This design was run with a modified .lib file in place of the original IHP SG13G2 PDK's. Gate delays, capacitances and power were changed (see the excerpt below), so these are not the results of the original IHP SG13G2. The PDK's .lef, .gds and wire RC files are unchanged.

**src/rtl/vga_pkg.sv**
```systemverilog
`default_nettype none
// +----------------------------------------------------------------------+
// | vga_pkg: shared timing constants, colour and state types for the VGA  |
// | display path.                                                         |
// | Revision: 1.0                                                         |
// +----------------------------------------------------------------------+
package vga_pkg;

    localparam int CNT_W = 10;

    localparam int DEF_H_ACTIVE = 640;
    localparam int DEF_H_FP     = 16;
    localparam int DEF_H_SYNC   = 96;
    localparam int DEF_H_BP     = 48;
    localparam int DEF_V_ACTIVE = 480;
    localparam int DEF_V_FP     = 10;
    localparam int DEF_V_SYNC   = 2;
    localparam int DEF_V_BP     = 33;

    localparam int H_TOTAL  = DEF_H_ACTIVE + DEF_H_FP + DEF_H_SYNC + DEF_H_BP;
    localparam int V_TOTAL  = DEF_V_ACTIVE + DEF_V_FP + DEF_V_SYNC + DEF_V_BP;
    localparam int HS_START = DEF_H_ACTIVE + DEF_H_FP;
    localparam int HS_END   = HS_START + DEF_H_SYNC - 1;
    localparam int VS_START = DEF_V_ACTIVE + DEF_V_FP;
    localparam int VS_END   = VS_START + DEF_V_SYNC - 1;

    // RRRGGGBB
    typedef logic [7:0] rgb332_t;

    typedef enum logic [0:0] {
        ST_BLANK = 1'b0,
        ST_RUN   = 1'b1
    } vga_state_e;

    // Per-pixel control bits that travel down the pipeline beside the colour.
    typedef struct packed {
        logic active;
        logic hsync_n;
        logic vsync_n;
    } vga_ctl_t;

    localparam vga_ctl_t CTL_IDLE = '{active: 1'b0, hsync_n: 1'b1, vsync_n: 1'b1};

    function automatic logic in_window(input logic [CNT_W-1:0] pos,
                                       input int               lo,
                                       input int               hi);
        return (pos >= CNT_W'(lo)) && (pos <= CNT_W'(hi));
    endfunction

endpackage
`default_nettype wire

```
**src/rtl/vga_layer_mux.sv**
```systemverilog
`default_nettype none
// +----------------------------------------------------------------------+
// | vga_layer_mux: fixed-priority selection of one colour from the sprite |
// | layers; layer 0 wins, background when no layer hits.                  |
// | Revision: 1.0                                                         |
// +----------------------------------------------------------------------+
module vga_layer_mux
    import vga_pkg::*;
#(
    parameter int N_LAYERS = 4
) (
    input  logic [N_LAYERS-1:0]   hit_i,
    input  logic [8*N_LAYERS-1:0] rgb_i,
    input  rgb332_t               bg_i,
    output rgb332_t               rgb_o
);

    rgb332_t w_layer_rgb [N_LAYERS];

    for (genvar g = 0; g < N_LAYERS; g++) begin : g_unpack
        assign w_layer_rgb[g] = rgb_i[8*g +: 8];
    end

    // Scan from the lowest-priority layer upward so layer 0 is applied last.
    always_comb begin
        rgb_o = bg_i;
        for (int i = N_LAYERS - 1; i >= 0; i--) begin
            if (hit_i[i]) begin
                rgb_o = w_layer_rgb[i];
            end
        end
    end

endmodule
`default_nettype wire

```
**src/rtl/vga_display_ctrl.sv**
```systemverilog
`default_nettype none
// +----------------------------------------------------------------------+
// | vga_display_ctrl: VGA timing generator, layer arbitration and         |
// | registered RGB/sync outputs with sync aligned to colour.              |
// | Revision: 1.0                                                         |
// +----------------------------------------------------------------------+
module vga_display_ctrl
    import vga_pkg::*;
#(
    parameter int      H_ACTIVE = DEF_H_ACTIVE,
    parameter int      H_FP     = DEF_H_FP,
    parameter int      H_SYNC   = DEF_H_SYNC,
    parameter int      H_BP     = DEF_H_BP,
    parameter int      V_ACTIVE = DEF_V_ACTIVE,
    parameter int      V_FP     = DEF_V_FP,
    parameter int      V_SYNC   = DEF_V_SYNC,
    parameter int      V_BP     = DEF_V_BP,
    parameter int      N_LAYERS = 4,
    parameter rgb332_t BG_COLOR = 8'hFF
) (
    input  logic                  clk,
    input  logic                  btnR,
    input  logic                  pix_en,
    output logic [CNT_W-1:0]      px_x,
    output logic [CNT_W-1:0]      px_y,
    output logic                  px_active,
    output logic                  frame_start,
    output logic                  vblank_start,
    input  logic [N_LAYERS-1:0]   layer_hit,
    input  logic [8*N_LAYERS-1:0] layer_rgb,
    output logic                  Hsync,
    output logic                  Vsync,
    output logic [2:0]            vgaRed,
    output logic [2:0]            vgaGreen,
    output logic [1:0]            vgaBlue
);

    localparam int c_h_total  = H_ACTIVE + H_FP + H_SYNC + H_BP;
    localparam int c_v_total  = V_ACTIVE + V_FP + V_SYNC + V_BP;
    localparam int c_hs_start = H_ACTIVE + H_FP;
    localparam int c_hs_end   = c_hs_start + H_SYNC - 1;
    localparam int c_vs_start = V_ACTIVE + V_FP;
    localparam int c_vs_end   = c_vs_start + V_SYNC - 1;

    localparam logic [CNT_W-1:0] c_h_last   = CNT_W'(c_h_total - 1);
    localparam logic [CNT_W-1:0] c_v_last   = CNT_W'(c_v_total - 1);
    localparam logic [CNT_W-1:0] c_h_active = CNT_W'(H_ACTIVE);
    localparam logic [CNT_W-1:0] c_v_active = CNT_W'(V_ACTIVE);

    if ((c_h_total > 1023) || (c_v_total > 1023) || (N_LAYERS < 1)) begin : g_bad_timing
        $error("vga_display_ctrl: timing totals exceed 10-bit counters or no layers");
    end

    logic [CNT_W-1:0]      h_q, h_d;
    logic [CNT_W-1:0]      v_q, v_d;
    vga_ctl_t              ctl0_q, ctl0_d;
    vga_ctl_t              ctl1_q;
    logic                  hs2_q, vs2_q;
    logic                  frame_start_q, frame_start_d;
    logic                  vblank_start_q, vblank_start_d;
    logic [N_LAYERS-1:0]   hit1_q;
    logic [8*N_LAYERS-1:0] rgb1_q;
    rgb332_t               w_mux_rgb;
    rgb332_t               rgb2_q, rgb2_d;
    vga_state_e            state_q, state_d;
    logic                  w_color_en;

    // Stage 0 control bits are derived from the next count so they line up with it.
    always_comb begin
        h_d = (h_q == c_h_last) ? '0 : h_q + CNT_W'(1);
        v_d = v_q;
        if (h_q == c_h_last) begin
            v_d = (v_q == c_v_last) ? '0 : v_q + CNT_W'(1);
        end
        ctl0_d.active  = (h_d < c_h_active) && (v_d < c_v_active);
        ctl0_d.hsync_n = !in_window(h_d, c_hs_start, c_hs_end);
        ctl0_d.vsync_n = !in_window(v_d, c_vs_start, c_vs_end);
        frame_start_d  = pix_en && (h_d == '0) && (v_d == '0);
        vblank_start_d = pix_en && (h_d == '0) && (v_d == c_v_active);
    end

    vga_layer_mux #(
        .N_LAYERS (N_LAYERS)
    ) u_layer_mux (
        .hit_i (hit1_q),
        .rgb_i (rgb1_q),
        .bg_i  (BG_COLOR),
        .rgb_o (w_mux_rgb)
    );

    assign rgb2_d = (w_color_en && ctl1_q.active) ? w_mux_rgb : '0;

    always_ff @(posedge clk or negedge btnR) begin
        if (!btnR) begin
            h_q            <= '0;
            v_q            <= '0;
            ctl0_q         <= CTL_IDLE;
            ctl1_q         <= CTL_IDLE;
            hs2_q          <= 1'b1;
            vs2_q          <= 1'b1;
            hit1_q         <= '0;
            rgb1_q         <= '0;
            rgb2_q         <= '0;
            frame_start_q  <= 1'b0;
            vblank_start_q <= 1'b0;
        end else begin
            frame_start_q  <= frame_start_d;
            vblank_start_q <= vblank_start_d;
            if (pix_en) begin
                h_q    <= h_d;
                v_q    <= v_d;
                ctl0_q <= ctl0_d;
                ctl1_q <= ctl0_q;
                hit1_q <= layer_hit;
                rgb1_q <= layer_rgb;
                hs2_q  <= ctl1_q.hsync_n;
                vs2_q  <= ctl1_q.vsync_n;
                rgb2_q <= rgb2_d;
            end
        end
    end

    always_ff @(posedge clk or negedge btnR) begin
        if (!btnR) begin
            state_q <= ST_BLANK;
        end else begin
            state_q <= state_d;
        end
    end

    // Colour stays dark until a complete frame can be drawn from its first line.
    always_comb begin
        state_d    = state_q;
        w_color_en = 1'b0;
        case (state_q)
            ST_BLANK: begin
                if (frame_start_q) begin
                    state_d = ST_RUN;
                end
            end
            ST_RUN: begin
                w_color_en = 1'b1;
            end
            default: begin
                state_d = ST_BLANK;
            end
        endcase
    end

    assign px_x         = h_q;
    assign px_y         = v_q;
    assign px_active    = ctl0_q.active;
    assign frame_start  = frame_start_q;
    assign vblank_start = vblank_start_q;
    assign Hsync        = hs2_q;
    assign Vsync        = vs2_q;
    assign vgaRed       = rgb2_q[7:5];
    assign vgaGreen     = rgb2_q[4:2];
    assign vgaBlue      = rgb2_q[1:0];

endmodule
`default_nettype wire

```
**config.mk**
```make
export PLATFORM = ihp-sg13g2
export DESIGN_NAME = vga_display_ctrl
export DESIGN_NICKNAME = d
export VERILOG_FILES = /design/src/rtl/vga_pkg.sv /design/src/rtl/vga_layer_mux.sv /design/src/rtl/vga_display_ctrl.sv
export SDC_FILE = /design/constraint.sdc
export NUM_CORES = 1
export LEC_CHECK = 0
export ABC_AREA = 1
export BUFFER_PORTS_ARGS = -buffer_cell sg13g2_buf_2
export CORE_MARGIN = 24
export CORE_UTILIZATION = 47
export DETAILED_ROUTE_END_ITERATION = 10
export GPL_TIMING_DRIVEN = 0
export LIB_FILES = /design/modified/sg13g2_stdcell_typ_1p20V_25C.lib
export PLACE_DENSITY = 0.72
export SLEW_MARGIN = 40
export SYNTH_ARGS = -nofsm -noshare
export SYNTH_HDL_FRONTEND = slang
export SYNTH_HIERARCHICAL = 1
export SYNTH_SLANG_ARGS = --single-unit
```
**constraint.sdc**
```tcl
create_clock -name clk -period 1.1 [get_ports clk]
set_input_delay 0.055 -clock clk [delete_from_list [all_inputs] [get_ports clk]]
set_output_delay 0.055 -clock clk [all_outputs]
set_load 0.005 [all_outputs]
```
**ihp-sg13g2_excerpts/config.mk**
```make
# Some lines of ihp-sg13g2/config.mk
# The design's config.mk overrides what is set with ?=.
export DONT_USE_CELLS += \
sg13g2_lgcp_1 \
sg13g2_sighold \
sg13g2_slgcp_1 \
sg13g2_dfrbp_2
export CORE_MARGIN ?= 17.5
export PLACE_DENSITY ?= 0.65
export MIN_ROUTING_LAYER    ?= Metal2
export MAX_ROUTING_LAYER    ?= Metal5
```
**ihp-sg13g2_excerpts/tech.lef**
```lef
# Some lines of ihp-sg13g2/lef/sg13g2_tech.lef
LAYER Metal1
  TYPE ROUTING ;
  DIRECTION HORIZONTAL ;
  PITCH 0.42 ;
  WIDTH 0.16 ;
END Metal1
LAYER Metal2
  TYPE ROUTING ;
  DIRECTION VERTICAL ;
  PITCH 0.48 ;
  WIDTH 0.20 ;
END Metal2
LAYER Metal3
  TYPE ROUTING ;
  DIRECTION HORIZONTAL ;
  PITCH 0.42 ;
  WIDTH 0.20 ;
END Metal3
LAYER Metal4
  TYPE ROUTING ;
  DIRECTION VERTICAL ;
  PITCH 0.48 ;
  WIDTH 0.20 ;
END Metal4
LAYER Metal5
  TYPE ROUTING ;
  DIRECTION HORIZONTAL ;
  PITCH 0.42 ;
  WIDTH 0.20 ;
END Metal5
# Some lines of ihp-sg13g2/lef/sg13g2_stdcell.lef
SITE CoreSite
  CLASS CORE ;
  SIZE 0.48 BY 3.78 ;
END CoreSite
```
**ihp-sg13g2_excerpts/setRC.tcl**
```tcl
# Some lines of ihp-sg13g2/setRC.tcl
# kohm/um and pF/um, for estimates until the routed wires are extracted.
set_layer_rc -layer Metal2 -resistance 2.53519E-03 -capacitance 1.69121E-04
set_layer_rc -layer Metal3 -resistance 1.54329E-03 -capacitance 1.82832E-04
set_layer_rc -layer Metal4 -resistance 6.31424E-04 -capacitance 1.66454E-04
set_layer_rc -layer Metal5 -resistance 6.84051E-04 -capacitance 8.57431E-05
set_wire_rc -signal -resistance 2.07259E-03 -capacitance 1.73072E-04
set_wire_rc -clock -resistance 2.48603E-03 -capacitance 1.44812E-04
```
**ihp-sg13g2_excerpts/modified/cells.lib**
```liberty
/* Modified .lib (not the original IHP SG13G2 values) */
/* An excerpt, not the whole library; the values are the modified ones that the flow read. It holds,
   for a selection of cell families, the type with the most instances after synthesis of the first
   run. It also covers part of the worst setup path after synthesis of the first run. Some of that
   path's arcs have their delay table, with only the index points near the path's slews and loads.
   The other tables are samples, cut to their first index points. Other cells, attributes and tables
   are omitted. */
/* /design/modified/sg13g2_stdcell_typ_1p20V_25C.lib (modified) */
library (sg13g2_stdcell_typ_1p20V_25C) {
  delay_model : table_lookup;
  capacitive_load_unit (1,pf);
  leakage_power_unit : "1pW";
  time_unit : "1ns";
  voltage_unit : "1V";
  input_threshold_pct_fall : 50;
  input_threshold_pct_rise : 50;
  nom_voltage : 1.2;
  output_threshold_pct_fall : 50;
  output_threshold_pct_rise : 50;
  slew_lower_threshold_pct_fall : 20;
  slew_lower_threshold_pct_rise : 20;
  slew_upper_threshold_pct_fall : 80;
  slew_upper_threshold_pct_rise : 80;
  power_lut_template (POWER_7x7ds1) {
    variable_1 : input_transition_time;
    variable_2 : total_output_net_capacitance;
  }
  lu_table_template (TIMING_DELAY_7x7ds1) {
    variable_1 : input_net_transition;
    variable_2 : total_output_net_capacitance;
  }
  power_lut_template (passive_POWER_7x1ds1) {
    variable_1 : input_transition_time;
  }
  cell (sg13g2_a21oi_1) {
    area : 9.072;
    cell_leakage_power : 90.4368;
    pin (Y) {
      direction : "output";
      function : "!((A1*A2)+B1)";
      timing () {
        related_pin : "A1";
        timing_sense : negative_unate;
        timing_type : combinational;
        cell_rise (TIMING_DELAY_7x7ds1) {
          index_1 ("0.0186, 0.0966");
          index_2 ("0.001, 0.0234, 0.039");
          values ( \
            "0.0384664, 0.146536, 0.220364", \
            "0.0595712, 0.173153, 0.247328" \
          );
        }
      }
    }
    pin (A1) {
      direction : "input";
      capacitance : 0.0029235;
      rise_capacitance : 0.00289634;
      fall_capacitance : 0.00295066;
    }
    pin (A2) {
      direction : "input";
      capacitance : 0.00295801;
      rise_capacitance : 0.00300295;
      fall_capacitance : 0.00291307;
    }
    pin (B1) {
      direction : "input";
      capacitance : 0.00279194;
      rise_capacitance : 0.00286034;
      fall_capacitance : 0.00272356;
    }
  }
  cell (sg13g2_buf_1) {
    area : 7.2576;
    cell_leakage_power : 155.547;
    pin (X) {
      direction : "output";
      function : "A";
      timing () {
        related_pin : "A";
        timing_sense : positive_unate;
        timing_type : combinational;
        cell_rise (TIMING_DELAY_7x7ds1) {
          index_1 ("0.0186, 0.0966, 0.174");
          index_2 ("0.001, 0.0234, 0.039");
          values ( \
            "0.0293235, 0.0680358, 0.0937457", \
            "0.0489548, 0.0880445, 0.113796", \
            "0.0612349, 0.10076, 0.126462" \
          );
        }
      }
    }
    pin (A) {
      direction : "input";
      capacitance : 0.00305558;
      rise_capacitance : 0.00309519;
      fall_capacitance : 0.00301597;
    }
  }
  cell (sg13g2_dfrbpq_1) {
    area : 48.9888;
    cell_leakage_power : 484.99;
    pin (Q) {
      direction : "output";
      function : "IQ";
      timing () {
        related_pin : "CLK";
        timing_sense : non_unate;
        timing_type : rising_edge;
        cell_rise (TIMING_DELAY_7x7ds1) {
          index_1 ("0.0186, 0.0966");
          index_2 ("0.001, 0.0234");
          values ( \
            "0.0937872, 0.132934", \
            "0.11633, 0.155821" \
          );
        }
      }
    }
    pin (CLK) {
      direction : "input";
      capacitance : 0.00321283;
      rise_capacitance : 0.00344445;
      fall_capacitance : 0.00294261;
      internal_power () {
        rise_power (passive_POWER_7x1ds1) {
          index_1 ("0.0186, 0.0966");
          values ( \
            "0.0171225, 0.0165238" \
          );
        }
      }
    }
    pin (D) {
      direction : "input";
      capacitance : 0.00164676;
      rise_capacitance : 0.00163505;
      fall_capacitance : 0.00165848;
    }
    pin (RESET_B) {
      direction : "input";
      capacitance : 0.00590053;
      rise_capacitance : 0.00591204;
      fall_capacitance : 0.00589092;
    }
    ff (IQ,IQN) {
      clear : "RESET_B'";
      clocked_on : "CLK";
      next_state : "D";
    }
  }
  cell (sg13g2_inv_1) {
    area : 5.4432;
    cell_leakage_power : 55.4428;
    pin (Y) {
      direction : "output";
      function : "!(A)";
      timing () {
        related_pin : "A";
        timing_sense : negative_unate;
        timing_type : combinational;
        cell_fall (TIMING_DELAY_7x7ds1) {
          index_1 ("0.0186, 0.0966");
          index_2 ("0.001, 0.0234");
          values ( \
            "0.0119303, 0.0432889", \
            "0.0238105, 0.07071" \
          );
        }
      }
    }
    pin (A) {
      direction : "input";
      capacitance : 0.00369901;
      rise_capacitance : 0.00376577;
      fall_capacitance : 0.00363227;
    }
  }
  cell (sg13g2_mux2_1) {
    area : 18.144;
    cell_leakage_power : 209.388;
    pin (X) {
      direction : "output";
      function : "(!S*A0)+(S*A1)";
      timing () {
        related_pin : "A0";
        timing_sense : positive_unate;
        timing_type : combinational;
        cell_rise (TIMING_DELAY_7x7ds1) {
          index_1 ("0.0186, 0.0966, 0.174");
          index_2 ("0.001, 0.0234");
          values ( \
            "0.0699862, 0.132546", \
            "0.101446, 0.1643", \
            "0.122854, 0.1865" \
          );
        }
      }
      internal_power () {
        related_pin : "S";
        rise_power (POWER_7x7ds1) {
          index_1 ("0.0186, 0.0966, 0.174");
          index_2 ("0.001, 0.0234, 0.039");
          values ( \
            "0.0122536, 0.0127674, 0.0128046", \
            "0.0121303, 0.0126181, 0.0126969", \
            "0.0120882, 0.0124804, 0.0125635" \
          );
        }
      }
    }
    pin (A0) {
      direction : "input";
      capacitance : 0.00325324;
      rise_capacitance : 0.00330292;
      fall_capacitance : 0.00320355;
    }
    pin (A1) {
      direction : "input";
      capacitance : 0.00337499;
      rise_capacitance : 0.00342447;
      fall_capacitance : 0.00332551;
    }
    pin (S) {
      direction : "input";
      capacitance : 0.00590886;
      rise_capacitance : 0.00596301;
      fall_capacitance : 0.00585472;
    }
  }
  cell (sg13g2_nand2_1) {
    area : 7.2576;
    cell_leakage_power : 68.2463;
    pin (Y) {
      direction : "output";
      function : "!(A*B)";
    }
    pin (A) {
      direction : "input";
      capacitance : 0.00314566;
      rise_capacitance : 0.00319113;
      fall_capacitance : 0.0031002;
    }
    pin (B) {
      direction : "input";
      capacitance : 0.00324615;
      rise_capacitance : 0.00337467;
      fall_capacitance : 0.00311762;
    }
  }
  cell (sg13g2_nand2_2) {
    area : 10.8864;
    pin (Y) {
      direction : "output";
      function : "!(A*B)";
      timing () {
        related_pin : "B";
        timing_sense : negative_unate;
        timing_type : combinational;
        cell_fall (TIMING_DELAY_7x7ds1) {
          index_1 ("0.0186, 0.0966");
          index_2 ("0.001, 0.0468, 0.078");
          values ( \
            "0.0291796, 0.115871, 0.173719", \
            "0.0498993, 0.148033, 0.206504" \
          );
        }
      }
    }
    pin (A) {
      direction : "input";
      capacitance : 0.00609487;
      rise_capacitance : 0.0061958;
      fall_capacitance : 0.00599394;
    }
    pin (B) {
      direction : "input";
      capacitance : 0.00622731;
      rise_capacitance : 0.00648802;
      fall_capacitance : 0.00596661;
    }
  }
  cell (sg13g2_nor2_1) {
    area : 7.2576;
    cell_leakage_power : 71.3142;
    pin (Y) {
      direction : "output";
      function : "!(A+B)";
      timing () {
        related_pin : "B";
        timing_sense : negative_unate;
        timing_type : combinational;
        cell_rise (TIMING_DELAY_7x7ds1) {
          index_1 ("0.0186, 0.0966, 0.174");
          index_2 ("0.001, 0.0234");
          values ( \
            "0.0219751, 0.104088", \
            "0.0361573, 0.125977", \
            "0.043818, 0.146598" \
          );
        }
      }
      internal_power () {
        related_pin : "B";
        rise_power (POWER_7x7ds1) {
          index_1 ("0.0186, 0.0966, 0.174");
          index_2 ("0.001, 0.0234");
          values ( \
            "0.00337084, 0.00400132", \
            "0.00324495, 0.00361909", \
            "0.00347749, 0.00358571" \
          );
        }
      }
    }
    pin (A) {
      direction : "input";
      capacitance : 0.00346638;
      rise_capacitance : 0.00343389;
      fall_capacitance : 0.00349887;
    }
    pin (B) {
      direction : "input";
      capacitance : 0.00332773;
      rise_capacitance : 0.00341176;
      fall_capacitance : 0.00324369;
    }
  }
  cell (sg13g2_nor2b_1) {
    area : 9.072;
    pin (Y) {
      direction : "output";
      function : "!(A+!B_N)";
      timing () {
        related_pin : "A";
        timing_sense : negative_unate;
        timing_type : combinational;
        cell_rise (TIMING_DELAY_7x7ds1) {
          index_1 ("0.0186, 0.0966");
          index_2 ("0.001, 0.0234");
          values ( \
            "0.0218996, 0.104215", \
            "0.0361175, 0.126083" \
          );
        }
      }
    }
    pin (A) {
      direction : "input";
      capacitance : 0.00333277;
      rise_capacitance : 0.00341701;
      fall_capacitance : 0.00324852;
    }
    pin (B_N) {
      direction : "input";
      capacitance : 0.00258316;
      rise_capacitance : 0.00261759;
      fall_capacitance : 0.00254874;
    }
  }
  cell (sg13g2_o21ai_1) {
    area : 9.072;
    cell_leakage_power : 83.5824;
    pin (Y) {
      direction : "output";
      function : "!((A1+A2)*B1)";
      timing () {
        related_pin : "A1";
        timing_sense : negative_unate;
        timing_type : combinational;
        cell_rise (TIMING_DELAY_7x7ds1) {
          index_1 ("0.0186, 0.0966");
          index_2 ("0.001, 0.0234, 0.039");
          values ( \
            "0.0507995, 0.169957, 0.251548", \
            "0.0724647, 0.194584, 0.276391" \
          );
        }
      }
    }
    pin (A1) {
      direction : "input";
      capacitance : 0.00451788;
      rise_capacitance : 0.004642;
      fall_capacitance : 0.00439375;
    }
    pin (A2) {
      direction : "input";
      capacitance : 0.0044764;
      rise_capacitance : 0.0047269;
      fall_capacitance : 0.0042259;
    }
    pin (B1) {
      direction : "input";
      capacitance : 0.0043009;
      rise_capacitance : 0.00442149;
      fall_capacitance : 0.00418032;
    }
  }
  cell (sg13g2_tiehi) {
    area : 7.2576;
    cell_leakage_power : 63.8727;
    pin (L_HI) {
      direction : "output";
      function : "1";
    }
  }
  cell (sg13g2_xnor2_1) {
    area : 14.5152;
    cell_leakage_power : 136.337;
    pin (Y) {
      direction : "output";
      function : "!(A^B)";
      timing () {
        related_pin : "B";
        timing_sense : non_unate;
        timing_type : combinational;
        cell_fall (TIMING_DELAY_7x7ds1) {
          index_1 ("0.0966, 0.174");
          index_2 ("0.001, 0.0234");
          values ( \
            "0.0364665, 0.0937262", \
            "0.0449944, 0.110528" \
          );
        }
      }
    }
    pin (A) {
      direction : "input";
      capacitance : 0.00775807;
      rise_capacitance : 0.00780387;
      fall_capacitance : 0.00771227;
    }
    pin (B) {
      direction : "input";
      capacitance : 0.00702187;
      rise_capacitance : 0.00705126;
      fall_capacitance : 0.00699247;
    }
  }
}
```
(results with the modified .lib)
### Word level (Yosys, flattened, before mapping)

Cells that the tools add are included.

* register bits after elaboration: 75
* input port bits: 39
* output and inout bits: 33
* word-level logic and storage cells: 49

* add/sub/neg operators: 2
* $lt $le $gt $ge: 6
* eq/ne operators: 3
* multiplexer cells: 11
* reduce and logical (&&, ||, !) cells: 11

Operators by type and width (count)
* 8-bit two-way mux: 5
* 10-bit two-way mux: 3
* 10-bit by 1-bit adder with 10-bit output, second input constant: 2
* 10-bit == test, second input constant: 2
* 10-bit zero test: 2
* 10-bit by 9-bit == test with 1-bit output, second input constant: 1
* 10-bit >= comparator, second input constant: 1
* 10-bit by 9-bit >= comparator with 1-bit output, second input constant: 1
* 10-bit less-or-equal comparator, second input constant: 1
* 10-bit by 9-bit less-or-equal comparator with 1-bit output, second input constant: 1
* 10-bit < comparator, second input constant: 1
* 10-bit by 9-bit < comparator with 1-bit output, second input constant: 1
* 1-bit logical AND: 7
* 1-bit two-way mux: 3
* 1-bit zero test: 2

### Logic depth before layout (Yosys ltp)

Gate-level depths: netlist of the first run.

* depth after elaboration: 6
* mapped depth: 14
* mapped depth without buffers: 14

### Modules after synthesis

Netlist of the first run, hierarchy kept.

Modules (own cells, without submodules)
* vga_display_ctrl: instances 1, cells an instance 330, area an instance 6149.0 um2, sequential area each 3674.2 um2
* vga_layer_mux: instances 1, cells an instance 100, area an instance 829.2 um2, sequential area each 0.0 um2

### Worst setup path after synthesis of the first run

No wires, ideal clock.

* path kind: flip-flop to flip-flop
* start: reg h_q[1], in the netlist px_x[1]
* end: reg ctl0_q, in the netlist px_active
* library setup time: 68 ps
* arrival: 828 ps
* required time: 1032 ps
* setup slack: 204 ps
* stages on the path, launching flop included: 12
* buffers on the path: 0
* clock period less this slack: 896 ps
* path through: dfrbpq_1 > nand2_2 > nor3_2 > nand2_2 > nor3_1 > nand2_1 > nor4_1 > xnor2_1 > nor2b_1 > nor2b_1 > nor2_1 > inv_1

* word-level cells in the longest chain between the ends: 4
* elaborated cells between the ends (all ways): 7
* those cells by class: 1 x add/sub; 2 x order compare; 1 x eq/ne; 2 x mux; 1 x reduce/logical

Ends and longest elaborated chain
* from (decl): RTL line vga_display_ctrl.sv:54 `logic [CNT_W-1:0] h_q, h_d;`
* from (signal assigned): RTL line vga_display_ctrl.sv:95 `h_q <= '0;`
* from (signal assigned): RTL line vga_display_ctrl.sv:110 `h_q <= h_d;`
* 10-bit by 1-bit adder with 10-bit output / 10-bit == test (equally long branches): RTL line vga_display_ctrl.sv:70, vga_display_ctrl.sv:72
* 10-bit two-way mux, on equally long branches: RTL line vga_display_ctrl.sv:70, vga_display_ctrl.sv:72
* 10-bit < comparator / 10-bit by 9-bit < comparator with 1-bit output (equally long branches): RTL line vga_display_ctrl.sv:75 `ctl0_d.active = (h_d < c_h_active) && (v_d < c_v_active);`
* 1-bit logical AND *: RTL line vga_display_ctrl.sv:75
* to (signal assigned): RTL line vga_display_ctrl.sv:112 `ctl0_q <= ctl0_d;`
* to (decl): RTL line vga_display_ctrl.sv:56 `vga_ctl_t ctl0_q, ctl0_d;`

Mark *: on every way between the ends. The rest lies on a longest branch, timed or not.
A chain may end at the register's enable or synchronous reset.

### Final worst setup path of the first run

* start: reg h_q[2], in the netlist px_x[2]
* end: reg frame_start_q, in the netlist frame_start

* word-level cells in the longest chain between the ends: 5
* elaborated cells between the ends (all ways): 8
* those cells by class: 1 x add/sub; 1 x eq/ne; 2 x mux; 4 x reduce/logical

Ends and longest elaborated chain
* 10-bit by 1-bit adder with 10-bit output / 10-bit == test (equally long branches): RTL line vga_display_ctrl.sv:70, vga_display_ctrl.sv:72
* 10-bit two-way mux: RTL line vga_display_ctrl.sv:70 `h_d = (h_q == c_h_last) ? '0 : h_q + CNT_W'(1);`
* 10-bit zero test: RTL line vga_display_ctrl.sv:78 `frame_start_d = pix_en && (h_d == '0) && (v_d == '0);`
* 1-bit logical AND: RTL line vga_display_ctrl.sv:78
* 1-bit logical AND *: RTL line vga_display_ctrl.sv:78
* named net frame_start_d: RTL line vga_display_ctrl.sv:59 `logic frame_start_q, frame_start_d;`
* to (signal assigned): RTL line vga_display_ctrl.sv:107 `frame_start_q <= frame_start_d;`
* to (decl): RTL line vga_display_ctrl.sv:59

The timed path passes the listed nets; every way through them passes the cells marked *.

### Use of the excerpt's cells after synthesis of the first run

Cells by type
* dfrbpq_1: count 75, area 3674.2 um2
* nor2_1: count 72, area 522.5 um2
* inv_1: count 68, area 370.1 um2
* nor2b_1: count 39, area 353.8 um2
* mux2_1: count 38, area 689.5 um2
* a21oi_1: count 38, area 344.7 um2
* nand2_1: count 21, area 152.4 um2
* xnor2_1: count 10, area 145.2 um2
* buf_1: count 8, area 58.1 um2
* nand2_2: count 6, area 65.3 um2
* o21ai_1: count 1, area 9.1 um2
* tiehi: count 1, area 7.3 um2
* other types (13): count 53, area 586.1 um2
* all cells: count 430, area 6978.2 um2

### Cell delays on the worst setup path before layout of the first run

No wires, ideal clock.

* path kind: flip-flop to flip-flop
* clock arrival at the launching flip-flop: 0.0000 ns

Arc by arc
* dfrbpq_1: arc CLK -> Q, transitions rise -> rise, input slew 0.0000 ns, load capacitance 0.0219 pF, cell delay 0.1249 ns
* nand2_2: arc B -> Y, transitions rise -> fall, input slew 0.0584 ns, load capacitance 0.0101 pF, cell delay 0.0581 ns
* nor3_2: arc B -> Y, transitions fall -> rise, input slew 0.0426 ns, load capacitance 0.0158 pF, cell delay 0.0861 ns
* nand2_2: arc A -> Y, transitions rise -> fall, input slew 0.0848 ns, load capacitance 0.0291 pF, cell delay 0.1026 ns
* nor3_1: arc C -> Y, transitions fall -> rise, input slew 0.0903 ns, load capacitance 0.0066 pF, cell delay 0.0801 ns
* nand2_1: arc A -> Y, transitions rise -> fall, input slew 0.0804 ns, load capacitance 0.0031 pF, cell delay 0.0509 ns
* nor4_1: arc D -> Y, transitions fall -> rise, input slew 0.0365 ns, load capacitance 0.0070 pF, cell delay 0.0928 ns
* xnor2_1: arc B -> Y, transitions rise -> fall, input slew 0.1149 ns, load capacitance 0.0032 pF, cell delay 0.0444 ns
* nor2b_1: arc A -> Y, transitions fall -> rise, input slew 0.0232 ns, load capacitance 0.0232 pF, cell delay 0.1050 ns
* nor2b_1: arc A -> Y, transitions rise -> fall, input slew 0.1281 ns, load capacitance 0.0032 pF, cell delay 0.0349 ns
* nor2_1: arc B -> Y, transitions fall -> rise, input slew 0.0235 ns, load capacitance 0.0038 pF, cell delay 0.0331 ns
* inv_1: arc A -> Y, transitions rise -> fall, input slew 0.0313 ns, load capacitance 0.0017 pF, cell delay 0.0149 ns

* arrival: 0.8278 ns
* required time: 1.0318 ns
* setup slack: 0.2040 ns

(results with the modified .lib)
==> flow_metrics.env, run 1 <==
export IMPL_outcome="finished, violations left"
export IMPL_violations="fanout limit"
export IMPL_clkTransAtPathRegs_ps=20
export IMPL_fin_nets=631
export IMPL_critPathRequiredTime_ps=1240
export IMPL_worst_ir_drop_vdd_v=0.0122
export IMPL_fillers=743
export IMPL_relSlewSlack_pct=92.8
export IMPL_crit_path_frequent_cell="nand2_2"
export IMPL_track_usage_pct=6.89
export IMPL_clock_skew_ps=5.88
export IMPL_postSynthCellCount=430
export IMPL_clockBufferDepth=2
export IMPL_reg2regPathDepth=12
export IMPL_ctsRootBufferMaster="buf_4"
export IMPL_metal2_length_um=7420
export IMPL_wl_per_cell_um=23.4
export IMPL_dieWidth_um=170
export IMPL_reg2reg_from="px_x[2]"
export IMPL_diodes=0
export IMPL_clock_fmax_ghz=1.00
export IMPL_grt_pass1_vias=3502
export IMPL_port_buffer_count=70
export IMPL_grt_overflow=0
export IMPL_tap_cells=0
export IMPL_grt_max_degree=17
export IMPL_worstPathMaxFanout=6
export IMPL_drc=0
export IMPL_drtAntennaViolNets=0
export IMPL_wl_um=13900
export IMPL_crit_type="flop to flop"
export IMPL_seq_area_frac_synth_pct=52.7
export IMPL_synthDistinctLibCells=25
export IMPL_crit_start="px_x[2]"
export IMPL_die_y_um=170
export IMPL_finalSetupViolations=0
export IMPL_grt_pass1_wl_um=22300
export IMPL_num_vias=3164
export IMPL_dieArea_mm2=0.0288
export IMPL_hold_path_class="input pin to flop"
export IMPL_p_leak_uw=0.428
export IMPL_drtIter0Drc=156
export IMPL_syn2layout_area_growth_pct=27.7
export IMPL_layout_worst_path_cycle_share_pct=90.7
export IMPL_final_cells=595
export IMPL_cp_end_kind="flop"
export IMPL_hold_slack_ps=28.8
export IMPL_cpPeakStageDelay_ps=140
export IMPL_gp_congestion=0.513
export IMPL_crit_family="simple AND/OR/NAND/NOR gates"
export IMPL_timing_setup_tns_ps=0
export IMPL_dp_cells=534
export IMPL_path_depth=12
export IMPL_hold_violations=0
export IMPL_drv_fanout=1
export IMPL_crit_path_end="frame_start"
export IMPL_yosysWarnings=4
export IMPL_via_per_inst=5.32
export IMPL_worst_pin_slew_ps=182
export IMPL_critPathBufInv=1
export IMPL_clk_latency_ps=210
export IMPL_ios=72
export IMPL_p_per_area_mw_per_mm2=1180
export IMPL_r2r_end="frame_start"
export IMPL_syn_avg_cell_area_um2=16.2
export IMPL_cts_buffers=17
export IMPL_drv_slew=0
export IMPL_wl_metal4_um=236
export IMPL_max_cap_violations=0
export IMPL_wl_metal3_um=6270
export IMPL_dpl_cell_area_mm2=0.00786
export IMPL_cp_arrival_ps=1140
export IMPL_cp_slowest_cell="dfrbpq_1"
export IMPL_drive_above_1_share_pct=19.7
export IMPL_core_mm2=0.0142
export IMPL_antenna_found_initial=0
export IMPL_rows=31
export IMPL_ys_ff_latch=75
export IMPL_crit_path_cell_trace="nand2_2, nor3_2, nand2_2, nor2_2, nand2_2, nor2_2, nand2_2, nor2_2, xnor2_1, nor3_2, inv_1, nor3_2"
export IMPL_start_util_pct=49.0
export IMPL_r2r_slack_ps=100
export IMPL_multi_input_area_mm2=0.00278
export IMPL_cp_start_kind="flop"
export IMPL_finish_instance_area_mm2=0.00891
export IMPL_cts_tree="built"
export IMPL_seq_area_mm2=0.00367
export IMPL_finalCriticalPeriod_ps=998
export IMPL_cts_sink_count=75
export IMPL_hpwl_um=10800
export IMPL_htree_levels=4
export IMPL_synth_area_mm2=0.00698
export IMPL_drt_first_pass_iters=4
==> how the worst min path moves through the flow <==
stage          cells past startpoint        end  startpoint
3_3_place_gp                       2    state_q     state_q
3_5_place_dp                       2    state_q     state_q
6_report                           5  ctl0_q[1]      pix_en
4_1_cts                            5  ctl0_q[1]      pix_en
2_1_floorplan                      0      Hsync        btnR
5_1_grt                            5  ctl0_q[1]      pix_en
==> report_power, final <==
part | total (uW) | switching, uW | internal (uW)
clock network | 2310 | 852 | 1460
registers | 6610 | 240 | 6370
logic | 1570 | 652 | 920
total | 10500 | 1740 | 8750
==> cell families after synthesis <==
family,count (synthesis),share of synthesized area [%]
compound gates,39,5.07
mux,38,9.88
xor+xnor,12,2.50
other cells,1,0.104
buf+inv,82,7.44
simple gates,183,22.4
flops,75,52.7
==> per-stage QoR <==
stage | setup slack [ps] | util, % | power, uW
3_3_place_gp | 70.6 | 53.9 | 8050
2_1_floorplan | 204 | - | 7580
4_1_cts | 42.3 | 62.4 | 10500
5_1_grt | -3.13 | 62.6 | 10800
3_5_place_dp | 44.2 | 55.2 | 8120
6_report | 102 | 62.6 | 10500
==> Yosys cell counts <==
library cell	n	area [um^2]
nand2_1	21	152
dfrbpq_1	75	3670
nor2_2	6	65.3
inv_8	1	18.1
inv_4	1	10.9
nor3_1	24	218
nor3_2	5	81.6
nand2_2	6	65.3
buf_4	2	29.0
buf_8	1	23.6
tiehi	1	7.26
inv_1	68	370
mux2_1	38	689
nand3b_1	2	25.4
nand2b_1	1	9.07
nor2_1	72	523
xor2_1	2	29.0
nor2b_1	39	354
buf_1	8	58.1
nand3_1	5	45.4
buf_2	1	9.07
xnor2_1	10	145
a21oi_1	38	345
nor4_1	2	21.8
o21ai_1	1	9.07
==> area by class of cell <==
type | instances | share of cell area [%]
Sequential cell | 75 | 41.2
Inverter | 70 | 4.48
Buffer | 12 | 1.34
Multi-Input combinational cell | 272 | 31.2
Clock buffer | 22 | 4.91
Tie cell | 8 | 0.651
Timing Repair Buffer | 136 | 16.2
==> per-layer routing <==
metal | global-route usage [%] | share of wire (%) | up-vias
Metal1 | - | - | 1736
Metal2 | 16.6 | 53 | 1378
Metal3 | 11.4 | 45 | 50
Metal4 | 0.141 | 1.7 | 0
Metal5 | 0 | 0 | -
==> flip-flops by register name, summed over array words and instances, names as in the netlist <==
signal	count
rgb2_q	8
px_y	10
px_x	10
rgb1_q	32
frame_start	1
state_q	1
ctl1_q	3
Hsync	1
vblank_start	1
Vsync	1
px_active	1
ctl0_q	2
hit1_q	4
==> repair_timing <==
item | in CTS | in global routing
hold buffers | 36 | 0
setup endpoints to repair | 0 | 5
gates resized for setup | 0 | 1
endpoints found under the hold margin | 36 | 0
setup buffers | 0 | 3
==> worst reg2reg max path, stage by stage, from the launching register on <==
cell      delay [ps]
dfrbpq_1         140
nand2_2           70
nor3_2            80
nand2_2          110
nor2_2            70
nand2_2           80
nor2_2            60
nand2_2           70
nor2_2            60
xnor2_1           60
nor3_2            60
inv_1             30
nor3_2            40
==> cells in the final DEF, fill, tap and decap left out, types with 2 or more instances in the layout <==
cell type,synthesis,layout
a21oi_1,38,38
buf_1,8,37
buf_2,1,77
buf_4,2,3
buf_8,1,17
dfrbpq_1,75,75
dlygate4sd3_1,0,36
inv_1,68,68
mux2_1,38,38
nand2_1,21,21
nand2_2,6,6
nand3_1,5,5
nand3b_1,2,2
nor2_1,72,72
nor2_2,6,6
nor2b_1,39,38
nor3_1,24,24
nor3_2,5,5
nor4_1,2,2
tiehi,1,8
xnor2_1,10,10
xor2_1,2,2
No activity file was read; power rests on OpenSTA's default activity.
==> inputs of run 2 (changes only) <==
--- a/config.mk
+++ b/config.mk
@@ -8,11 +8,12 @@
 export ABC_AREA = 1
 export BUFFER_PORTS_ARGS = -buffer_cell sg13g2_buf_2
 export CORE_MARGIN = 24
-export CORE_UTILIZATION = 47
+export CORE_UTILIZATION = 56
 export DETAILED_ROUTE_END_ITERATION = 10
 export GPL_TIMING_DRIVEN = 0
+export HOLD_SLACK_MARGIN = 0.05
 export LIB_FILES = /design/modified/sg13g2_stdcell_typ_1p20V_25C.lib
-export PLACE_DENSITY = 0.72
+export PLACE_DENSITY = 0.83
 export SLEW_MARGIN = 40
 export SYNTH_ARGS = -nofsm -noshare
 export SYNTH_HDL_FRONTEND = slang
(results with the modified .lib)
==> run 2 against run 1 <==
- the flow still finishes with violations (fanout limit)
- fmax shrank 2.4%
- total power grew 0.54%
- global-route usage grew 1.8 points
- critical endpoint unchanged
- highest routed layer unchanged
==> flow_metrics.env, run 2 (synthesis gave the netlist of run 1 again) <==
export IMPL_hpwl_um=11200
export IMPL_final_common_cell="buf_2"
export IMPL_drt_first_pass_iters=5
export IMPL_rsz0062_at_grt="yes"
export IMPL_cts_buffers=17
export IMPL_start_util_pct=59.2
export IMPL_hold_path_class="flop to flop"
export IMPL_critPathRequiredTime_ps=1240
export IMPL_num_vias=3430
export IMPL_ctsRootBufferMaster="buf_4"
export IMPL_cts_tree="built"
export IMPL_drv_slew=0
export IMPL_cp_slowest_cell="nand2_2"
export IMPL_drtAntennaViolNets=0
export IMPL_p_leak_uw=0.276
export IMPL_dieArea_mm2=0.0255
export IMPL_track_usage_pct=8.67
export IMPL_clock_skew_ps=3.70
export IMPL_crit_type="flop to flop"
export IMPL_cp_end_kind="flop"
export IMPL_finalSetupViolations=0
export IMPL_die_y_um=160
export IMPL_grt_pass1_vias=3581
export IMPL_grt_overflow=0
export IMPL_p_clk_share_pct=21.7
export IMPL_hold_slack_ps=170
export IMPL_hold_violations=0
export IMPL_worst_pin_slew_ps=232
export IMPL_crit_path_frequent_cell="nand2_2"
export IMPL_outcome="finished, violations left"
export IMPL_violations="fanout limit"
export IMPL_antenna_found_initial=0
export IMPL_crit_path_cell_trace="nand2_2, nor3_2, nand2_2, nor2_2, nand2_2, nor2_2, nand2_2, nor2_2, xnor2_1, nor3_2, inv_1, nor3_2"
export IMPL_relSlewSlack_pct=90.8
export IMPL_p_int_uw=8760
export IMPL_drv_fanout=1
export IMPL_timing_setup_tns_ps=0
export IMPL_comb_power_share_pct=15.3
export IMPL_seqPwrFrac_pct=63.0
export IMPL_total_power_uw=10500
export IMPL_htree_levels=4
export IMPL_diodes=0
export IMPL_drive_above_1_share_pct=20.0
export IMPL_swShare_pct=16.9
export IMPL_power_switching_uw=1780
export IMPL_cp_arrival_ps=1160
export IMPL_p_per_area_mw_per_mm2=1180
export IMPL_drc=0
export IMPL_wl_um=15800
export IMPL_dieWidth_um=160
export IMPL_clockBufferDepth=2
export IMPL_ios=72
export IMPL_gp_congestion=0.499
export IMPL_drtIter0Drc=239
export IMPL_via_per_inst=5.73
export IMPL_worstPathMaxFanout=7
export IMPL_layout_worst_path_cycle_share_pct=93.0
export IMPL_port_buffer_count=70
export IMPL_wl_per_cell_um=26.4
export IMPL_clock_fmax_ghz=0.978
export IMPL_finalCriticalPeriod_ps=1020
export IMPL_rows=28
export IMPL_tap_cells=0
export IMPL_fin_nets=635
export IMPL_syn2layout_area_growth_pct=28.5
export IMPL_cp_start_kind="flop"
export IMPL_worst_ir_drop_vdd_v=0.0153
export IMPL_cpPeakStageDelay_ps=130
export IMPL_largest_reg_flops=32
export IMPL_top_register="rgb1_q"
export IMPL_cts_sink_count=75
export IMPL_grt_pass1_wl_um=24700
export IMPL_dp_cells=534
export IMPL_clkTransAtPathRegs_ps=20
export IMPL_core_mm2=0.0118
export IMPL_clk_latency_ps=210
export IMPL_max_cap_violations=0
export IMPL_grt_max_degree=17
export IMPL_final_cells=599
export IMPL_final_cell_mix="buf_2, dfrbpq_1, nor2_1"
run 2: cell count changes in the layout (fill, tap and decap cells not counted), sizes merged:
cell,before,now
buf,134,136
dlygate4sd3,36,38
run 2: area by class of cell:
type	count	area, um^2
inverters	70	399
flip-flops and latches	75	3680
clock buffers	22	437
multi-input cells	272	2780
tie cells	8	58.1
plain buffers	12	120
repair buffers	140	1490
fillers	467	2820
run 2: final timing paths:
check / from / cells past startpoint / end / slack (ps)
hold reg to reg: px_x[2] / 1 / px_x[2] / 170
min in group asynchronous: btnR / 3 / rgb2_q[4] / 250
setup reg to reg: px_x[3] / 12 / frame_start / 80
hold / removal: px_x[2] / 1 / px_x[2] / 170
setup / recovery: px_x[3] / 12 / frame_start / 80
max in group asynchronous: btnR / 6 / ctl0_q[1] / 360
run 2: metal layers:
metal	vias up	wire [um]	global-route usage (%)	share of wire, %
Metal2	1560	8370	22.7	53
Metal5	-	0	0	0
Metal3	126	6470	12.3	41
Metal4	0	971	0.978	6.1
Metal1	1744	-	-	-
run 2: critical path: cells and delay by family, from the launching register on:
family                 cells  cell delay [ps]
AND/OR/NAND/NOR           10              730
flip-flops                 1              120
XOR/XNOR                   1               60
buffers and inverters      1               30
run 2: metrics by stage:
step	util, %	worst slack [ps]	cell area (um^2)
2_1_floorplan	-	204	7030
3_3_place_gp	65.0	96.2	7660
3_5_place_dp	66.7	64.3	7860
4_1_cts	75.7	56.5	8920
5_1_grt	76.1	-14.3	8960
6_report	76.1	77.0	8960
run 2: power by group through the flow:
stage	logic [uW]	registers, uW	clock network, uW
after floorplan	981	6600	0
after global placement	1390	6640	0
after detailed placement	1480	6640	0
after CTS	1590	6620	2300
after global routing	1770	6680	2420
final	1610	6640	2290
run 2: timing repair:
| item | in CTS | in global routing |
|---|---|---|
| setup buffers | 0 | 5 |
| endpoints found under the hold margin | 38 | 0 |
| hold buffers | 38 | 0 |
| endpoints found under the setup margin | 0 | 6 |
| resized for setup | 0 | 4 |
==> inputs of run 3 (changes only) <==
--- a/config.mk
+++ b/config.mk
@@ -5,7 +5,6 @@
 export SDC_FILE = /design/constraint.sdc
 export NUM_CORES = 1
 export LEC_CHECK = 0
-export ABC_AREA = 1
 export BUFFER_PORTS_ARGS = -buffer_cell sg13g2_buf_2
 export CORE_MARGIN = 24
 export CORE_UTILIZATION = 56
@@ -13,7 +12,7 @@
 export GPL_TIMING_DRIVEN = 0
 export HOLD_SLACK_MARGIN = 0.05
 export LIB_FILES = /design/modified/sg13g2_stdcell_typ_1p20V_25C.lib
-export PLACE_DENSITY = 0.83
+export PLACE_DENSITY = 0.84
 export SLEW_MARGIN = 40
 export SYNTH_ARGS = -nofsm -noshare
 export SYNTH_HDL_FRONTEND = slang
(results with the modified .lib)
==> run 3 against run 2 <==
- largest power group unchanged
- critical path depth is 5 lower
- combinational power shrank 35%
- via count is 5.8% lower
- core utilization about the same
- the run ends with fanout limit, setup timing unresolved
==> flow_metrics.env, run 3 <==
export IMPL_finalCriticalPeriod_ps=1100
export IMPL_drtIter0Drc=231
export IMPL_worst_pin_slew_ps=218
export IMPL_clockBufferDepth=2
export IMPL_ctsRootBufferMaster="buf_4"
export IMPL_cp_start_kind="flop"
export IMPL_crit_path_cell_trace="buf_8, or3_2, or4_1, nor2_2, mux2_1, or4_1, o21ai_1"
export IMPL_hold_path_depth=4
export IMPL_worst_ir_drop_vdd_v=0.0149
export IMPL_synth_most_common_cell="dfrbpq_1"
export IMPL_violations="fanout limit, setup timing"
export IMPL_drc=0
export IMPL_rsz0062_at_grt="yes"
export IMPL_final_cells=527
export IMPL_relSlewSlack_pct=91.3
export IMPL_clock_fmax_ghz=0.907
export IMPL_yosysWarnings=4
export IMPL_dieWidth_um=157
export IMPL_clock_skew_ps=7.63
export IMPL_p_clk_share_pct=23.7
export IMPL_tap_cells=0
export IMPL_gp_congestion=0.491
export IMPL_cp_slowest_cell="or4_1"
export IMPL_seq_area_frac_synth_pct=55.6
export IMPL_grt_max_degree=17
export IMPL_outcome="finished, violations left"
export IMPL_seqPwrFrac_pct=65.5
export IMPL_grt_overflow=0
export IMPL_final_setup_worst_slack_ps=-2.67
export IMPL_track_usage_pct=8.15
export IMPL_crit_path_frequent_cell="or4_1"
export IMPL_total_power_uw=9740
export IMPL_layout_worst_path_cycle_share_pct=100
export IMPL_comb_power_share_pct=10.8
export IMPL_wl_metal3_um=6050
export IMPL_critPathBufInv=1
export IMPL_finish_instance_area_mm2=0.00873
export IMPL_start_util_pct=57.5
export IMPL_reg2regPathDepth=7
export IMPL_grt_pass1_vias=3248
export IMPL_wl_um=14500
export IMPL_ys_ff_latch=75
export IMPL_clk_latency_ps=210
export IMPL_diodes=0
export IMPL_utilization_pct=76.1
export IMPL_path_depth=7
export IMPL_final_common_cell="buf_2"
export IMPL_wl_metal4_um=665
export IMPL_dpl_cell_area_mm2=0.00752
export IMPL_synthTopCellsByCount="dfrbpq_1, o21ai_1, mux2_1"
export IMPL_drive_above_1_share_pct=22.4
export IMPL_cts_tree="built"
export IMPL_crit_family="simple AND/OR/NAND/NOR gates"
export IMPL_cp_end_kind="flop"
export IMPL_multi_input_area_mm2=0.00273
export IMPL_power_switching_uw=1490
export IMPL_crit_type="flop to flop"
export IMPL_synthDistinctLibCells=34
export IMPL_postSynthCellCount=342
export IMPL_metal2_length_um=7750
export IMPL_syn_avg_cell_area_um2=19.3
export IMPL_synth_area_mm2=0.00660
export IMPL_dp_cells=451
export IMPL_port_buffer_count=71
export IMPL_ys_flop_type="dfrbpq_1"
export IMPL_hold_violations=0
export IMPL_p_leak_uw=0.269
export IMPL_grt_pass1_wl_um=22100
export IMPL_core_mm2=0.0115
export IMPL_swShare_pct=15.3
export IMPL_max_cap_violations=0
export IMPL_cts_buffers=17
export IMPL_p_int_uw=8250
export IMPL_top_register="rgb1_q"
export IMPL_clkTransAtPathRegs_ps=20
export IMPL_fillers=460
export IMPL_finalSetupViolations=1
export IMPL_p_per_area_mw_per_mm2=1110
export IMPL_worstPathMaxFanout=4
export IMPL_synth_top_area_share_pct=55.6
export IMPL_yosys_area_top_type="dfrbpq_1"
export IMPL_htree_levels=4
export IMPL_die_y_um=157
export IMPL_hpwl_um=10300
export IMPL_drtAntennaViolNets=0
export IMPL_cpPeakStageDelay_ps=210
export IMPL_rows=28
export IMPL_syn2layout_area_growth_pct=32.3
export IMPL_drt_first_pass_iters=5
export IMPL_route_top_layer_used="Metal5"
export IMPL_wl_per_cell_um=27.5
export IMPL_dieArea_mm2=0.0245
export IMPL_largest_reg_flops=32
export IMPL_via_per_inst=6.13
export IMPL_critPathRequiredTime_ps=1240
export IMPL_cts_sink_count=75
export IMPL_yosys_top_cells_area="dfrbpq_1, mux2_1, o21ai_1"
export IMPL_dp_slack_ps=-175
export IMPL_fin_nets=563
export IMPL_hold_path_class="input pin to flop"
export IMPL_drv_fanout=1
export IMPL_final_cell_mix="buf_2, dfrbpq_1, buf_1"
export IMPL_cp_arrival_ps=1240
export IMPL_antenna_found_initial=0
export IMPL_ios=72
export IMPL_seq_area_mm2=0.00368
export IMPL_drv_slew=0
export IMPL_num_vias=3232
-- run 3: cell count changes in the layout (fill, tap and decap cells not counted), moves of 15 or more --
cell	previous run	this run
a21oi_1	38	6
buf_1	39	54
inv_1	68	16
nand2b_1	1	19
nor2_1	72	21
nor2b_1	38	2
nor3_1	24	7
o21ai_1	1	43
-- run 3: worst paths after layout --
path                         start   endpoint  slack, ps
max                        px_x[7]  ctl0_q[0]         -3
min                         pix_en    px_x[7]         70
max reg2reg                px_x[7]  ctl0_q[0]         -3
min reg2reg                px_x[3]    px_x[3]        180
max in group asynchronous     btnR  hit1_q[0]        530
min in group asynchronous     btnR    px_x[9]        230
-- run 3: power by group through the flow --
| stage | clock (uW) | combinational [uW] | sequential, uW |
|---|---|---|---|
| 6_report | 2310 | 1050 | 6380 |
| 5_1_grt | 2440 | 1140 | 6410 |
| 4_1_cts | 2320 | 1030 | 6370 |
| 3_5_place_dp | 0 | 903 | 6380 |
| 3_3_place_gp | 0 | 819 | 6390 |
| 2_1_floorplan | 0 | 545 | 6350 |
-- run 3: per-stage QoR --
stage,hold WS [ps],setup TNS (ps)
4_1_cts,54.4,0
5_1_grt,60.2,-40.2
3_5_place_dp,174,-328
2_1_floorplan,113,0
6_report,69.6,-2.67
3_3_place_gp,172,-125
-- run 3: layer usage --
| metal | GRT usage, % | up-vias |
|---|---|---|
| Metal4 | 0.112 | 5 |
| Metal5 | 0 | - |
| Metal2 | 21.4 | 1455 |
| Metal3 | 12.2 | 138 |
| Metal1 | - | 1634 |
-- run 3: area by class of cell --
| cell class | count | area share, % |
|---|---|---|
| Inverter | 16 | 0.997 |
| Clock buffer | 22 | 5.01 |
| Timing Repair Buffer | 156 | 18.5 |
| Buffer | 14 | 1.37 |
| Sequential cell | 75 | 42.2 |
| Tie cell | 8 | 0.665 |
| Multi-Input combinational cell | 236 | 31.3 |
-- run 3: cell families (layout without fill, tap and decap cells) --
family / Yosys count / in the layout / share of synthesized area [%]
muxes: 41 / 41 / 11.3
DFF: 75 / 75 / 55.6
xor gates and xnor gates: 15 / 15 / 3.30
other: 1 / 8 / 0.110
buffers and inverters: 30 / 208 / 3.11
and+or+nand+nor: 114 / 114 / 16.4
AOI/OAI and AO/OA: 66 / 66 / 10.2
-- run 3: worst min-delay path, cell delays in order --
cell	delay (ps)
buf_2	40
nand2_1	80
nor2_1	50
xor2_1	30
-- run 3: timing repair --
item | CTS | global route
endpoints found under the setup margin | 5 | 5
pin swaps | 5 | 4
resized for setup | 9 | 7
setup buffers | 4 | 13
hold buffers | 37 | 0
endpoints found under the hold margin | 39 | 0
